**src/rtl/uart_report_pkg.sv**
```systemverilog
// Shared types and constants for the UART time reporter: FSM states, ASCII
// framing characters and the BCD-to-ASCII digit mapping.
package uart_report_pkg;

  typedef enum logic [2:0] {
    ST_IDLE,
    ST_LOAD,
    ST_START,
    ST_DATA,
    ST_STOP,
    ST_NEXT
  } state_e;

  localparam logic [7:0] COLON = 8'h3A;
  localparam logic [7:0] CR    = 8'h0D;
  localparam logic [7:0] LF    = 8'h0A;
  localparam logic [7:0] QMARK = 8'h3F;
  localparam logic [7:0] TAG_P = 8'h50;

  localparam int FRAME_LEN_BASE = 7;

  // Non-BCD nibbles are shown as '?' so a corrupted digit is visible on the host.
  function automatic logic [7:0] bcd_to_ascii(input logic [3:0] d);
    return (d > 4'd9) ? QMARK : (8'h30 + {4'h0, d});
  endfunction

endpackage

```
**src/rtl/uart_tx_byte.sv**
```systemverilog
// 8N1 byte transmitter: baud counter plus 10-bit shift register, LSB first,
// idle high. Exposes bit position and counter phase so the caller can track it.
module uart_tx_byte #(
  parameter int DIV = 868
) (
  input  logic       clk,
  input  logic       rst_n,
  input  logic       i_load,
  input  logic [7:0] i_data,
  output logic       o_ready,
  output logic       o_tx,
  output logic [3:0] o_bit,
  output logic       o_cnt_last,
  output logic       o_cnt_prelast
);

  localparam int CW = $clog2(DIV);
  localparam logic [CW-1:0] CNT_LAST    = CW'(DIV - 1);
  localparam logic [CW-1:0] CNT_PRELAST = CW'(DIV - 2);

  logic          r_active;
  logic          r_tx;
  logic [9:0]    r_shift;
  logic [3:0]    r_bit;
  logic [CW-1:0] r_cnt;

  // Handshake: a byte is taken on any cycle where i_load && o_ready. o_ready is
  // high when idle and also during the final stop-bit cycle, so bytes can run
  // back-to-back with no idle gap between them.
  assign o_cnt_last    = (r_cnt == CNT_LAST);
  assign o_cnt_prelast = (r_cnt == CNT_PRELAST);
  assign o_ready       = !r_active || ((r_bit == 4'd9) && o_cnt_last);
  assign o_tx          = r_tx;
  assign o_bit         = r_bit;

  always_ff @(posedge clk or negedge rst_n) begin
    if (!rst_n) begin
      r_active <= 1'b0;
      r_tx     <= 1'b1;
      r_shift  <= '1;
      r_bit    <= '0;
      r_cnt    <= '0;
    end else if (i_load && o_ready) begin
      r_active <= 1'b1;
      r_tx     <= 1'b0;
      r_shift  <= {1'b1, i_data, 1'b0};
      r_bit    <= '0;
      r_cnt    <= '0;
    end else if (r_active) begin
      if (o_cnt_last) begin
        r_cnt <= '0;
        if (r_bit == 4'd9) begin
          r_active <= 1'b0;
          r_tx     <= 1'b1;
        end else begin
          r_bit   <= r_bit + 4'd1;
          r_shift <= {1'b1, r_shift[9:1]};
          r_tx    <= r_shift[1];
        end
      end else begin
        r_cnt <= r_cnt + 1'b1;
      end
    end
  end

endmodule

```
**src/rtl/uart_time_reporter.sv**
```systemverilog
// Streams "MM:SS\r\n" over UART whenever the BCD time changes or on send_req.
// Optional UART_REPORT_PAUSE_TAG_EN inserts 'P' before CR/LF when stopped.
module uart_time_reporter
  import uart_report_pkg::*;
#(
  parameter int CLK_HZ   = 100_000_000,
  parameter int BAUD     = 115_200,
  parameter int Q_DROP_W = 8
) (
  input  logic                clk,
  input  logic                rst_n,
  input  logic [3:0]          min_tens,
  input  logic [3:0]          min_ones,
  input  logic [3:0]          sec_tens,
  input  logic [3:0]          sec_ones,
  input  logic                count_enable,
  input  logic                send_req,
  output logic                tx,
  output logic                busy,
  output logic [Q_DROP_W-1:0] drop_cnt,
  output state_e              dbg_state
);

  localparam int BAUD_DIV = CLK_HZ / BAUD;

  state_e              r_state, w_next;
  logic [15:0]         w_digits, w_src, r_snap, r_prev;
  logic                r_chg, r_upd, r_pending, r_busy;
  logic [Q_DROP_W-1:0] r_drop;
  logic [2:0]          r_idx, w_cidx, w_last_idx;
  logic                w_ce_snap_diff, w_ce_prev_diff, w_tag;
  logic [7:0]          w_char;
  logic                w_load, w_tx_ready, w_cnt_last, w_cnt_prelast, w_in_frame, w_tx;
  logic [3:0]          w_bit;

  assign w_digits = {min_tens, min_ones, sec_tens, sec_ones};

`ifdef UART_REPORT_PAUSE_TAG_EN
  logic r_snap_ce, r_prev_ce;

  always_ff @(posedge clk or negedge rst_n) begin
    if (!rst_n) begin
      r_snap_ce <= 1'b1;
      r_prev_ce <= 1'b1;
    end else begin
      r_prev_ce <= count_enable;
      if (r_state == ST_LOAD) r_snap_ce <= count_enable;
    end
  end

  assign w_ce_snap_diff = (count_enable != r_snap_ce);
  assign w_ce_prev_diff = (count_enable != r_prev_ce);
  assign w_tag          = !r_snap_ce;
`else
  logic w_unused_ce;
  assign w_unused_ce    = count_enable;
  assign w_ce_snap_diff = 1'b0;
  assign w_ce_prev_diff = 1'b0;
  assign w_tag          = 1'b0;
`endif

  assign w_last_idx = w_tag ? 3'd7 : 3'(FRAME_LEN_BASE - 1);
  assign w_in_frame = (r_state == ST_START) || (r_state == ST_DATA) ||
                      (r_state == ST_STOP)  || (r_state == ST_NEXT);

  // LOAD sends char 0 on the same edge the snapshot is captured, so it reads live digits.
  always_comb begin
    w_src  = (r_state == ST_LOAD) ? w_digits : r_snap;
    w_cidx = (r_state == ST_NEXT) ? (r_idx + 3'd1) : 3'd0;
    case (w_cidx)
      3'd0:    w_char = bcd_to_ascii(w_src[15:12]);
      3'd1:    w_char = bcd_to_ascii(w_src[11:8]);
      3'd2:    w_char = COLON;
      3'd3:    w_char = bcd_to_ascii(w_src[7:4]);
      3'd4:    w_char = bcd_to_ascii(w_src[3:0]);
      3'd5:    w_char = w_tag ? TAG_P : CR;
      3'd6:    w_char = w_tag ? CR : LF;
      default: w_char = LF;
    endcase
  end

  always_comb begin
    w_next = r_state;
    w_load = 1'b0;
    case (r_state)
      ST_IDLE:  if (r_chg) w_next = ST_LOAD;
      ST_LOAD: begin
        w_load = 1'b1;
        w_next = ST_START;
      end
      ST_START: if (w_bit == 4'd0 && w_cnt_last) w_next = ST_DATA;
      ST_DATA:  if (w_bit == 4'd8 && w_cnt_last) w_next = ST_STOP;
      // NEXT overlaps the final stop-bit cycle so the next start bit follows without a gap.
      ST_STOP:  if (w_bit == 4'd9 && w_cnt_prelast) w_next = ST_NEXT;
      ST_NEXT: begin
        if (r_idx < w_last_idx) begin
          w_load = 1'b1;
          w_next = ST_START;
        end else if (r_pending || r_upd) begin
          w_next = ST_LOAD;
        end else begin
          w_next = ST_IDLE;
        end
      end
      default:  w_next = ST_IDLE;
    endcase
  end

  always_ff @(posedge clk or negedge rst_n) begin
    if (!rst_n) begin
      r_state   <= ST_IDLE;
      r_snap    <= 16'hFFFF;
      r_prev    <= 16'hFFFF;
      r_chg     <= 1'b0;
      r_upd     <= 1'b0;
      r_pending <= 1'b0;
      r_busy    <= 1'b0;
      r_drop    <= '0;
      r_idx     <= '0;
    end else begin
      r_state <= w_next;
      r_prev  <= w_digits;
      // r_chg is a level compare for IDLE; r_upd flags each new event while a frame runs.
      r_chg   <= (w_digits != r_snap) || w_ce_snap_diff || send_req;
      r_upd   <= (r_state != ST_LOAD) &&
                 ((w_digits != r_prev) || w_ce_prev_diff || send_req);
      if (r_state == ST_LOAD) begin
        r_snap    <= w_digits;
        r_pending <= 1'b0;
        r_idx     <= '0;
        r_busy    <= 1'b1;
      end else if (w_in_frame && r_upd) begin
        if (!r_pending) r_pending <= 1'b1;
        else if (r_drop != '1) r_drop <= r_drop + 1'b1;
      end
      if (r_state == ST_NEXT) begin
        if (r_idx < w_last_idx) r_idx <= r_idx + 3'd1;
        else r_busy <= 1'b0;
      end
    end
  end

  uart_tx_byte #(
    .DIV (BAUD_DIV)
  ) u_tx (
    .clk           (clk),
    .rst_n         (rst_n),
    .i_load        (w_load),
    .i_data        (w_char),
    .o_ready       (w_tx_ready),
    .o_tx          (w_tx),
    .o_bit         (w_bit),
    .o_cnt_last    (w_cnt_last),
    .o_cnt_prelast (w_cnt_prelast)
  );

  logic w_unused_ready;
  assign w_unused_ready = w_tx_ready;

  assign tx        = w_tx;
  assign busy      = r_busy;
  assign drop_cnt  = r_drop;
  assign dbg_state = r_state;

endmodule

```
**config.mk**
```make
export PLATFORM = asap7
export DESIGN_NAME = uart_time_reporter
export DESIGN_NICKNAME = d
export VERILOG_FILES = /design/src/rtl/uart_report_pkg.sv /design/src/rtl/uart_tx_byte.sv /design/src/rtl/uart_time_reporter.sv
export SDC_FILE = /design/constraint.sdc
export NUM_CORES = 1
export LEC_CHECK = 0
export BUFFER_PORTS_ARGS = -buffer_cell BUFx2_ASAP7_75t_R
export CAP_MARGIN = 30
export CORE_ASPECT_RATIO = 1.75
export CORE_MARGIN = 1.5
export CORE_UTILIZATION = 35
export CORNER = BC
export CTS_BUF_LIST = BUFx4_ASAP7_75t_R BUFx8_ASAP7_75t_R
export DETAILED_ROUTE_END_ITERATION = 8
export PLACE_DENSITY = 0.6
export SYNTH_ARGS = -nofsm -noshare
export SYNTH_HDL_FRONTEND = slang
export SYNTH_SLANG_ARGS = --single-unit
```
**constraint.sdc**
```tcl
# times in ps, capacitances in fF
create_clock -name clk -period 490 [get_ports clk]
set_input_delay 24.5 -clock clk [delete_from_list [all_inputs] [get_ports clk]]
set_output_delay 24.5 -clock clk [all_outputs]
set_load 2 [all_outputs]
```
**asap7_excerpts/config.mk**
```make
# Excerpt of asap7/config.mk
# A value set with ?= is a default, which the design's own settings replace.
export DONT_USE_CELLS          = *x1p*_ASAP7* *xp*_ASAP7*
export DONT_USE_CELLS          += SDF* ICG*
export IO_PLACER_H             ?= M4
export IO_PLACER_V             ?= M5
export MIN_ROUTING_LAYER       ?= M2
export MIN_CLK_ROUTING_LAYER   ?= M4
export MAX_ROUTING_LAYER       ?= M7
```
**asap7_excerpts/tech.lef**
```lef
# Excerpt of asap7/lef/asap7_tech_1x_201209.lef
LAYER M1
  TYPE ROUTING ;
  DIRECTION VERTICAL ;
  PITCH 0.036 ;
  WIDTH 0.018 ;
END M1
LAYER M2
  TYPE ROUTING ;
  DIRECTION HORIZONTAL ;
  WIDTH 0.018 ;
  PITCH 0.045 0.036 ;
END M2
LAYER M3
  TYPE ROUTING ;
  DIRECTION VERTICAL ;
  PITCH 0.036 ;
  WIDTH 0.018 ;
END M3
LAYER M4
  TYPE ROUTING ;
  DIRECTION HORIZONTAL ;
  PITCH 0.048 ;
  WIDTH 0.024 ;
END M4
LAYER M5
  TYPE ROUTING ;
  DIRECTION VERTICAL ;
  PITCH 0.048 ;
  WIDTH 0.024 ;
END M5
LAYER M6
  TYPE ROUTING ;
  DIRECTION HORIZONTAL ;
  PITCH 0.064 ;
  WIDTH 0.032 ;
END M6
LAYER M7
  TYPE ROUTING ;
  DIRECTION VERTICAL ;
  PITCH 0.064 ;
  WIDTH 0.032 ;
  TYPE ROUTING ;
  DIRECTION VERTICAL ;
END M7
# Excerpt of asap7/lef/asap7sc7p5t_28_R_1x_220121a.lef
SITE asap7sc7p5t
  CLASS CORE ;
  SIZE 0.054 BY 0.270 ;
END asap7sc7p5t
```
**asap7_excerpts/setRC.tcl**
```tcl
# Excerpt of asap7/setRC.tcl
# kohm/um and fF/um, for estimates until the routed wires are extracted.
set_layer_rc -layer M2 -resistance 4.62311E-02 -capacitance 1.84542E-01
set_layer_rc -layer M3 -resistance 3.63251E-02 -capacitance 1.53955E-01
set_layer_rc -layer M4 -resistance 2.03083E-02 -capacitance 1.89434E-01
set_layer_rc -layer M5 -resistance 1.93005E-02 -capacitance 1.71593E-01
set_layer_rc -layer M6 -resistance 1.18619E-02 -capacitance 1.76146E-01
set_layer_rc -layer M7 -resistance 1.25311E-02 -capacitance 1.47030E-01
set_wire_rc -signal -resistance 3.23151E-02 -capacitance 1.73323E-01
set_wire_rc -clock -resistance 5.13971E-02 -capacitance 1.44549E-01
```
**asap7_excerpts/cells.lib**
```liberty
/* Parts of the Liberty data used for synthesis and timing (excerpt, values as in the source).
   Cells: for some kinds of gate, the type with the most total area after synthesis. It also covers
   part of the worst setup path after synthesis. Delay tables are given for some arcs of that path,
   cut to the rows and columns near its slews and loads. Of an arc's conditions, only those that set
   its delay on the path are kept. Units and nominal conditions, the same in each file, are given
   once. Everything else is left out. */
/* asap7/lib/NLDM/asap7sc7p5t_AO_RVT_FF_nldm_211120.lib.gz */
library (asap7sc7p5t_AO_RVT_FF_nldm_211120) {
  delay_model : table_lookup;
  capacitive_load_unit (1,ff);
  leakage_power_unit : "1pW";
  time_unit : "1ps";
  voltage_unit : "1V";
  nom_temperature : 0;
  nom_voltage : 0.77;
  operating_conditions (PVT_0P77V_0C) {
    process : 1;
    temperature : 0;
    voltage : 0.77;
  }
  lu_table_template (delay_template_7x7_x1) {
    variable_1 : input_net_transition;
    variable_2 : total_output_net_capacitance;
  }
  cell (AO21x1_ASAP7_75t_R) {
    area : 0.08748;
    leakage_power () {
      value : 82.0151;
    }
    pin (Y) {
      direction : output;
      function : "(A1 * A2) + (B)";
      timing () {
        related_pin : "B";
        timing_sense : positive_unate;
        timing_type : combinational;
        when : "(!A1 * A2)";
        cell_fall (delay_template_7x7_x1) {
          index_1 ("10, 20, 40");
          index_2 ("0.72, 1.44");
          values ( \
            "16.1007, 18.2854", \
            "18.1893, 20.3957", \
            "21.4145, 23.7052" \
          );
        }
      }
    }
    pin (A1) {
      direction : input;
      capacitance : 0.620008;
    }
    pin (A2) {
      direction : input;
      capacitance : 0.634173;
    }
    pin (B) {
      direction : input;
      capacitance : 0.634463;
    }
  }
}
/* asap7/lib/NLDM/asap7sc7p5t_OA_RVT_FF_nldm_211120.lib.gz */
library (asap7sc7p5t_OA_RVT_FF_nldm_211120) {
  lu_table_template (delay_template_7x7_x1) {
    variable_1 : input_net_transition;
    variable_2 : total_output_net_capacitance;
  }
  cell (OAI22x1_ASAP7_75t_R) {
    area : 0.1458;
    pin (Y) {
      direction : output;
      function : "(!A1 * !A2) + (!B1 * !B2)";
      timing () {
        related_pin : "B2";
        timing_sense : negative_unate;
        timing_type : combinational;
        when : "(A1 * A2 * !B1)";
        cell_rise (delay_template_7x7_x1) {
          index_1 ("5, 10, 20");
          index_2 ("0.72, 1.44, 2.88");
          values ( \
            "9.09198, 10.9648, 14.7041", \
            "10.5679, 12.4544, 16.2053", \
            "13.3828, 15.5821, 19.3316" \
          );
        }
      }
    }
    pin (A1) {
      direction : input;
      capacitance : 1.19764;
    }
    pin (A2) {
      direction : input;
      capacitance : 1.33519;
    }
    pin (B1) {
      direction : input;
      capacitance : 1.10439;
    }
    pin (B2) {
      direction : input;
      capacitance : 1.24926;
    }
  }
}
/* asap7/lib/NLDM/asap7sc7p5t_SIMPLE_RVT_FF_nldm_211120.lib.gz */
library (asap7sc7p5t_SIMPLE_RVT_FF_nldm_250407) {
  lu_table_template (delay_template_7x7) {
    variable_1 : input_net_transition;
    variable_2 : total_output_net_capacitance;
  }
  cell (AND5x1_ASAP7_75t_R) {
    area : 0.11664;
    pin (Y) {
      direction : output;
      function : "(A * B * C * D * E)";
      timing () {
        related_pin : "E";
        timing_sense : positive_unate;
        timing_type : combinational;
        cell_rise (delay_template_7x7) {
          index_1 ("5, 10, 20");
          index_2 ("5.76, 11.52");
          values ( \
            "43.2578, 59.1709", \
            "43.8972, 59.8088", \
            "44.9093, 60.8201" \
          );
        }
      }
    }
    pin (A) {
      direction : input;
      capacitance : 0.565781;
    }
    pin (B) {
      direction : input;
      capacitance : 0.521039;
    }
    pin (C) {
      direction : input;
      capacitance : 0.519626;
    }
    pin (D) {
      direction : input;
      capacitance : 0.519304;
    }
    pin (E) {
      direction : input;
      capacitance : 0.560405;
    }
  }
  cell (OR3x1_ASAP7_75t_R) {
    area : 0.08748;
    cell_leakage_power : 72.8067;
    leakage_power () {
      value : 72.8067;
    }
    pin (Y) {
      direction : output;
      function : "(A) + (B) + (C)";
    }
    pin (A) {
      direction : input;
      capacitance : 0.653695;
    }
    pin (B) {
      direction : input;
      capacitance : 0.613187;
    }
    pin (C) {
      direction : input;
      capacitance : 0.646268;
    }
  }
  cell (XNOR2x2_ASAP7_75t_R) {
    area : 0.16038;
    cell_leakage_power : 154.365;
    leakage_power () {
      value : 154.365;
    }
    pin (Y) {
      direction : output;
      function : "(A * B) + (!A * !B)";
    }
    pin (A) {
      direction : input;
      capacitance : 1.08224;
    }
    pin (B) {
      direction : input;
      capacitance : 1.01434;
    }
  }
}
/* asap7/lib/NLDM/asap7sc7p5t_SEQ_RVT_FF_nldm_220123.lib */
library (asap7sc7p5t_SEQ_RVT_FF_nldm_220123) {
  lu_table_template (delay_template_7x7) {
    variable_1 : input_net_transition;
    variable_2 : total_output_net_capacitance;
  }
  cell (DFFASRHQNx1_ASAP7_75t_R) {
    area : 0.37908;
    leakage_power () {
      value : 190.671;
    }
    pin (QN) {
      direction : output;
      function : "IQN";
      timing () {
        related_pin : "CLK";
        timing_sense : non_unate;
        timing_type : rising_edge;
        cell_rise (delay_template_7x7) {
          index_1 ("5, 10");
          index_2 ("1.44, 2.88, 5.76");
          values ( \
            "40.4758, 46.3054, 55.9834", \
            "42.001, 47.8334, 57.5094" \
          );
        }
      }
    }
    pin (CLK) {
      direction : input;
      capacitance : 0.503152;
    }
    pin (D) {
      direction : input;
      capacitance : 0.623429;
    }
    pin (RESETN) {
      direction : input;
      capacitance : 0.802909;
    }
    pin (SETN) {
      direction : input;
      capacitance : 1.16446;
    }
    ff (IQN,IQNN) {
      clear : "!SETN";
      clocked_on : "CLK";
      next_state : "!D";
      preset : "!RESETN";
    }
  }
}
```
Word level (Yosys, flattened, before mapping)
Index checks and enable logic that the tools add are counted.
{"block": "classes", "n_addsub": 8, "magnitude_cmp": 5, "n_eq_ne": 23, "muxes": 43, "bitwise": 1, "n_reduce_logical": 25}
{"op": "10-bit two-way mux", "n": 7}
{"op": "7-bit case mux with 6 select lines", "n": 1}
{"op": "16-bit inequality test", "n": 2}
{"op": "6-bit by 4-bit adder with 7-bit output (first input constant)", "n": 4}
{"op": "7-bit two-way mux", "n": 4}
{"op": "3-bit two-way mux", "n": 8}
{"op": "10-bit equality test (second input constant)", "n": 2}
{"op": "3-bit case mux with 6 select lines", "n": 1}
{"op": "4-bit > comparator (second input constant)", "n": 4}
{"op": "16-bit two-way mux", "n": 1}
{"op": "4-bit two-way mux", "n": 4}
{"op": "1-bit two-way mux", "n": 15}
{"op": "3-bit by 2-bit equality test with 1-bit output (second input constant)", "n": 4}
{"op": "3-bit equality test (second input constant)", "n": 4}
{"op": "10-bit by 1-bit adder with 10-bit output (second input constant)", "n": 1}
{"op": "8-bit by 1-bit adder with 8-bit output (second input constant)", "n": 1}
{"op": "4-bit equality test (second input constant)", "n": 2}
{"op": "2-bit by 1-bit inequality test with 1-bit output (second input constant)", "n": 4}
{"op": "8-bit inequality test (second input constant)", "n": 1}
{"op": "4-bit AND reduction", "n": 2}
{"op": "1-bit logical AND", "n": 7}
{"op": "1-bit logical OR", "n": 7}
{"op": "3-bit by 1-bit equality test with 1-bit output (second input constant)", "n": 2}
{"op": "3-bit logical NOT", "n": 2}
{"op": "other kinds (13)", "n": 15}
{"block": "word_totals", "regBits": 76, "in_bits": 20, "out_inout_bits": 13, "word_cells": 119}

Longest topological paths before layout
{"block": "depth", "depth_word": 7, "depth_mapped": 8, "depth_no_buf": 6}

Modules after synthesis
A second synthesis with hierarchy kept.
{"block": "unflattened", "hier_cells": 407, "hier_area_um2": 61.353}
{"module": "uart_time_reporter", "instances": 1, "cells_per_inst": 290, "area_per_inst_um2": 42.588, "seq_area_each_um2": 18.954}
{"module": "uart_tx_byte", "instances": 1, "cells_per_inst": 117, "area_per_inst_um2": 18.764, "seq_area_each_um2": 9.098}

Worst setup path after synthesis
OpenSTA, ideal clock, no wires.
{"block": "synth_path", "path_kind": "register -> register", "from": "register u_tx.r_cnt[2]", "to": "register u_tx.r_shift[4]", "t_arrival_ps": 197.5, "required_ps": 474.7, "path_slack_ps": 277.2, "stages_incl_launch_ff": 7, "n_path_buf": 1, "cell_sequence": "DFFASRHQNx1 > AND4x1 > AND5x1 > OAI22x1 > BUFx2 > AO21x1 > OAI22x1"}
{"block": "synth_between", "elab_chain_len": 6, "elab_cells_between_ends": 9}
{"element": "start, declared", "line": "uart_tx_byte.sv:25", "text": "logic [CW-1:0] r_cnt;"}
{"element": "start signal, assigned", "line": "uart_tx_byte.sv:61", "text": "r_cnt <= r_cnt + 1'b1;"}
{"element": "10-bit equality test (*)", "line": "uart_tx_byte.sv:30", "text": "assign o_cnt_last = (r_cnt == CNT_LAST);"}
{"element": "1-bit logical AND", "line": "uart_tx_byte.sv:32", "text": "assign o_ready = !r_active || ((r_bit == 4'd9) && o_cnt_last);"}
{"element": "1-bit logical OR", "line": "uart_tx_byte.sv:32"}
{"element": "1-bit logical AND", "line": "uart_tx_byte.sv:43", "text": "end else if (i_load && o_ready) begin"}
{"element": "2-bit by 1-bit inequality test with 1-bit output (no line) or 2-bit nonzero test (tied branches)"}
{"element": "3-bit AND reduction (no line)"}
{"element": "end signal, assigned", "line": "uart_tx_byte.sv:46", "text": "r_shift <= {1'b1, i_data, 1'b0};"}
{"element": "end signal, assigned", "line": "uart_tx_byte.sv:57", "text": "r_shift <= {1'b1, r_shift[9:1]};"}
{"element": "end, declared", "line": "uart_tx_byte.sv:23", "text": "logic [9:0] r_shift;"}
Mark *: on every way between the ends. The rest lies on a longest branch, timed or not.
A chain may end at the register's enable or synchronous reset.

Worst setup path in the final report
{"block": "layout_path", "from": "register r_state[2] (netlist: dbg_state[2])", "to": "register u_tx.r_shift[2]"}
{"block": "layout_between", "elab_chain_len": 6, "elab_cells_between_ends": 30}
{"element": "start, declared", "line": "uart_time_reporter.sv:26", "text": "state_e r_state, w_next;"}
{"element": "start signal, assigned", "line": "uart_time_reporter.sv:121", "text": "r_state <= w_next;"}
{"element": "3-bit by 1-bit equality test with 1-bit output", "line": "uart_time_reporter.sv:68, uart_time_reporter.sv:85"}
{"element": "16-bit two-way mux"}
{"element": "6-bit by 4-bit adder with 7-bit output or 4-bit > comparator (tied branches)", "line": "uart_report_pkg.sv:24", "text": "return (d > 4'd9) ? QMARK : (8'h30 + {4'h0, d});"}
{"element": "7-bit two-way mux", "line": "uart_report_pkg.sv:24"}
{"element": "7-bit case mux with 6 select lines", "line": "uart_time_reporter.sv:70", "text": "case (w_cidx)"}
{"element": "10-bit two-way mux", "line": "uart_tx_byte.sv:43"}
Parallel ways exist; a longest one is shown, timed or not.

The excerpt's cells in the synthesized netlist
{"cell_type": "DFFASRHQNx1", "n": 74, "area_um2": 28.052}
{"cell_type": "XNOR2x2", "n": 29, "area_um2": 4.651}
{"cell_type": "AO21x1", "n": 28, "area_um2": 2.449}
{"cell_type": "OR3x1", "n": 23, "area_um2": 2.012}
{"cell_type": "OAI22x1", "n": 8, "area_um2": 1.166}
{"cell_type": "AND5x1", "n": 8, "area_um2": 0.933}
{"cell_type": "other types (38)", "n": 238, "area_um2": 23.386}
{"cell_type": "total", "n": 408, "area_um2": 62.650}

Worst setup path after synthesis, arc by arc
OpenSTA, ideal clock, no wires.
{"block": "synth_launch", "path_kind": "register -> register", "launch_clk_at_ps": 0.0}
{"cell_type": "DFFASRHQNx1", "pins": "CLK to QN", "edge_in_out": "rise to rise", "input_slew_ps": 0.0, "fanout": 6, "output_load_fF": 4.99, "arc_delay_ps": 51.9}
{"cell_type": "AND4x1", "pins": "A to Y", "edge_in_out": "rise to rise", "input_slew_ps": 39.5, "fanout": 2, "output_load_fF": 1.24, "arc_delay_ps": 28.6}
{"cell_type": "AND5x1", "pins": "E to Y", "edge_in_out": "rise to rise", "input_slew_ps": 14.2, "fanout": 6, "output_load_fF": 4.81, "arc_delay_ps": 41.7}
{"cell_type": "OAI22x1", "pins": "A2 to Y", "edge_in_out": "rise to fall", "input_slew_ps": 35.6, "fanout": 3, "output_load_fF": 2.45, "arc_delay_ps": 17.8}
{"cell_type": "BUFx2", "pins": "A to Y", "edge_in_out": "fall to fall", "input_slew_ps": 22.1, "fanout": 10, "output_load_fF": 7.75, "arc_delay_ps": 27.1}
{"cell_type": "AO21x1", "pins": "B to Y", "edge_in_out": "fall to fall", "input_slew_ps": 22.3, "fanout": 1, "output_load_fF": 1.23, "arc_delay_ps": 20.1}
{"cell_type": "OAI22x1", "pins": "B2 to Y", "edge_in_out": "fall to rise", "input_slew_ps": 9.8, "fanout": 1, "output_load_fF": 0.62, "arc_delay_ps": 10.3}
{"block": "synth_path_end", "t_arrival_ps": 197.5, "required_ps": 474.7, "path_slack_ps": 277.2}

==> impl_metrics.json <==
{
  "status": "finished clean",
  "reg2reg_setup_slack_ps": 225,
  "hold_violations": 0,
  "drt_wl_total_microns": 1402,
  "seq_area_sq_um": 28.05,
  "critPathSlowestCell": "DFFASRHQNx1",
  "place_congestion": 0.5415,
  "clock_sinks": 74,
  "h-tree-depth": 3,
  "die-area_sq_um": 271.4,
  "synth_ff_type": "DFFASRHQNx1",
  "worst_path_dominant_cell_family": "flip-flops",
  "p_seq_frac": 0.452,
  "grt_max_degree": 44,
  "finalCritPeriodShare": 0.5408,
  "multi_input_area_sq_um": 30.71,
  "finalSetupTns_ps": 0,
  "syn_to_final_growth_pct": 18.73,
  "fin_ws_ps": 225.0,
  "placed_cell_area_sq_um": 70.14,
  "pwr-share-clk": 0.372,
  "grt_pass1_vias": 4359,
  "p_leak_nw": 36.79,
  "pwr-share-comb": 0.175,
  "n_antenna_cell": 0,
  "min_path_type": "in2reg",
  "endpoint_kind": "flip-flop",
  "path_buf_inv": 1,
  "firstDrtPassIters": 4,
  "slew_headroom": 0.5808,
  "cts_buffer_depth": 2,
  "path_cells": "INVx1, AND3x1, AND2x2, OA211x2, OR4x1, AO22x1",
  "die_h_microns": 20.70,
  "grt_pass1_wl_microns": 2240,
  "cp.arrival_ps": 309,
  "path_clk_slew_ps": 18,
  "power_density_mw_per_mm2": 5952,
  "p_switching_w": 0.0001286,
  "ant_nets": 0,
  "io_pins": 33,
  "syn_inst": 408,
  "rows": 65,
  "critical_path.max_stage_delay_ps": 88,
  "slew_violations": 0,
  "pre_cts_slack_ps": 231.3,
  "ys_types": 44,
  "layout_common_cells": "DFFASRHQNx1 (74), TIEHIx1 (74), BUFx2 (64)",
  "post-route-drc-count": 0,
  "port-buffer-count": 31,
  "cp_max_fo": 15,
  "tightest_slew_ps": 134.2,
  "wl_per_cell_microns": 2.074,
  "max_cap_viol_count": 0,
  "grt-ovfl-total": 0,
  "critPathKind": "reg2reg",
  "syn-cell-area_sq_um": 62.65,
  "finalPower_w": 0.0004427,
  "synth-seq-cells": 74,
  "cts-root-buf": "BUFx4",
  "rsz0062_at_grt": "false",
  "avgSynthCellArea_sq_um": 0.1536,
  "finalNetCount": 561,
  "worstSkewPairLatency_ps": 48,
  "fillers": 917,
  "start_kind": "flip-flop",
  "core_area_sq_um": 177.2,
  "first_iter_violations": 152,
  "fin_skew_ps": 3.361,
  "yosysSeqAreaShare": 0.4478,
  "max_freq_ghz": 3.774,
  "track_usage": 0.06398,
  "setup_viol": 0,
  "vias": 4425,
  "swShare": 0.2905,
  "tritoncts": "built",
  "fp.dieW_microns": 13.11,
  "p_int_w": 0.0003141,
  "postCtsSetupBuffers": 0,
  "start_util": 0.3535,
  "hpwl_microns": 1039,
  "synth_warnings": 1,
  "fin_area_sq_um": 74.39,
  "worst_ir_drop_vdd_mv": 1.663,
  "drive_gt1_frac": 0.3077,
  "viasPerCell": 6.546,
  "required_ps": 534,
  "period_needed_ps": 265.0,
  "cts_buffers": 9,
  "synthArstFlopShare": 1.000
}
## worst reg2reg max path, stage delays in order, from the launching register on
cell         delay (ps)
DFFASRHQNx1          88
INVx1                57
AND3x1               30
AND2x2               20
OA211x2              22
OR4x1                26
AO22x1               19
## path summary, 6_finish.rpt
check                                       startpoint                          end  depth (start not counted)
max                           dbg_state[2]$_DFFE_PN0P_  u_tx.r_shift[2]$_DFFE_PN1P_                          6
min                                        sec_tens[1]          r_prev[5]$_DFF_PN1_                          3
min reg2reg                u_tx.r_shift[4]$_DFFE_PN1P_  u_tx.r_shift[4]$_DFFE_PN1P_                          1
min in group asynchronous                        rst_n              r_chg$_DFF_PN0_                          2
max in group asynchronous                        rst_n          r_snap[6]$_DFF_PN1_                          3
max reg2reg                   dbg_state[2]$_DFFE_PN0P_  u_tx.r_shift[2]$_DFFE_PN1P_                          6
## synth_stat cells (6+ instances only)
master       number  area (sq um)
OR2x2             8        0.6998
AO21x1           28         2.449
AND3x1           21         1.837
OAI22x1           8         1.166
DFFASRHQNx1      74         28.05
BUFx2             6        0.4374
OR5x1            11         1.283
OR4x1            14         1.429
BUFx3             6        0.5249
NOR2x1           11        0.9623
OAI21x1          14         1.633
AND5x1            8        0.9331
XNOR2x2          29         4.651
INVx1            40         1.750
NAND2x1          21         1.837
OA21x2           14         1.429
AND2x2           15         1.312
OA211x2           7        0.8165
OR3x1            23         2.012
## stage by stage
stage | hold WS (ps) | cells | utilization
after floorplan | -1.292 | 481 | -
after detailed placement | 30.40 | 627 | 0.3958
after global routing | 1.062 | 676 | 0.4197
final | 3.564 | 676 | 0.4197
after global placement | 30.19 | 627 | 0.3958
after CTS | 1.308 | 676 | 0.4197
## cell type report
class	instances	share of cell area
Sequential cell	74	0.3771
Timing Repair Buffer	66	0.06507
Inverter	42	0.02587
Tie cell	74	0.04351
Tap cell	130	0.05096
Multi-Input combinational cell	274	0.4128
Clock inverter	1	0.001176
Clock buffer	15	0.02352
## power by group through the flow
stage | clock network (W) | logic (W) | registers [W]
global placement | 0 | 0.0000718 | 0.000204
finish | 0.000165 | 0.0000776 | 0.000200
global route | 0.000174 | 0.0000820 | 0.000201
detailed placement | 0 | 0.0000723 | 0.000205
floorplan | 0 | 0.0000481 | 0.000203
CTS | 0.000168 | 0.0000782 | 0.000200
## layer usage
metal  vias to the layer above  track usage  wire length (microns)
M1                        1644            -                      -
M2                        2565       0.1113                    440
M3                         186       0.1582                    848
M4                          30      0.01398                     75
M5                           0      0.02144                     38
M6                           0            0                      0
M7                           -            0                      0
## cell families (layout without fill, tap and decap cells)
logic type      count (synthesis)  after routing  share of synthesized area
simple gates                  142            142                     0.2167
compound gates                100            100                     0.1911
flops                          74             74                     0.4478
buf+inv                        59            124                    0.06144
xor+xnor                       32             32                    0.08238
other cells                     1             74                  0.0006982
## state kept, by name, indices dropped and copies added, names as in the netlist
signal         count
r_upd              1
r_idx              3
r_prev            16
drop_cnt           8
r_snap            16
u_tx.o_bit         4
u_tx.r_active      1
u_tx.r_shift       8
dbg_state          3
r_pending          1
u_tx.r_cnt        10
busy               1
r_chg              1
u_tx.o_tx          1
## what timing repair did
action,in CTS,in global routing
resized for setup,0,0
endpoints found under the hold margin,26,0
hold buffers,33,0
(Power assumes the default switching activity.)
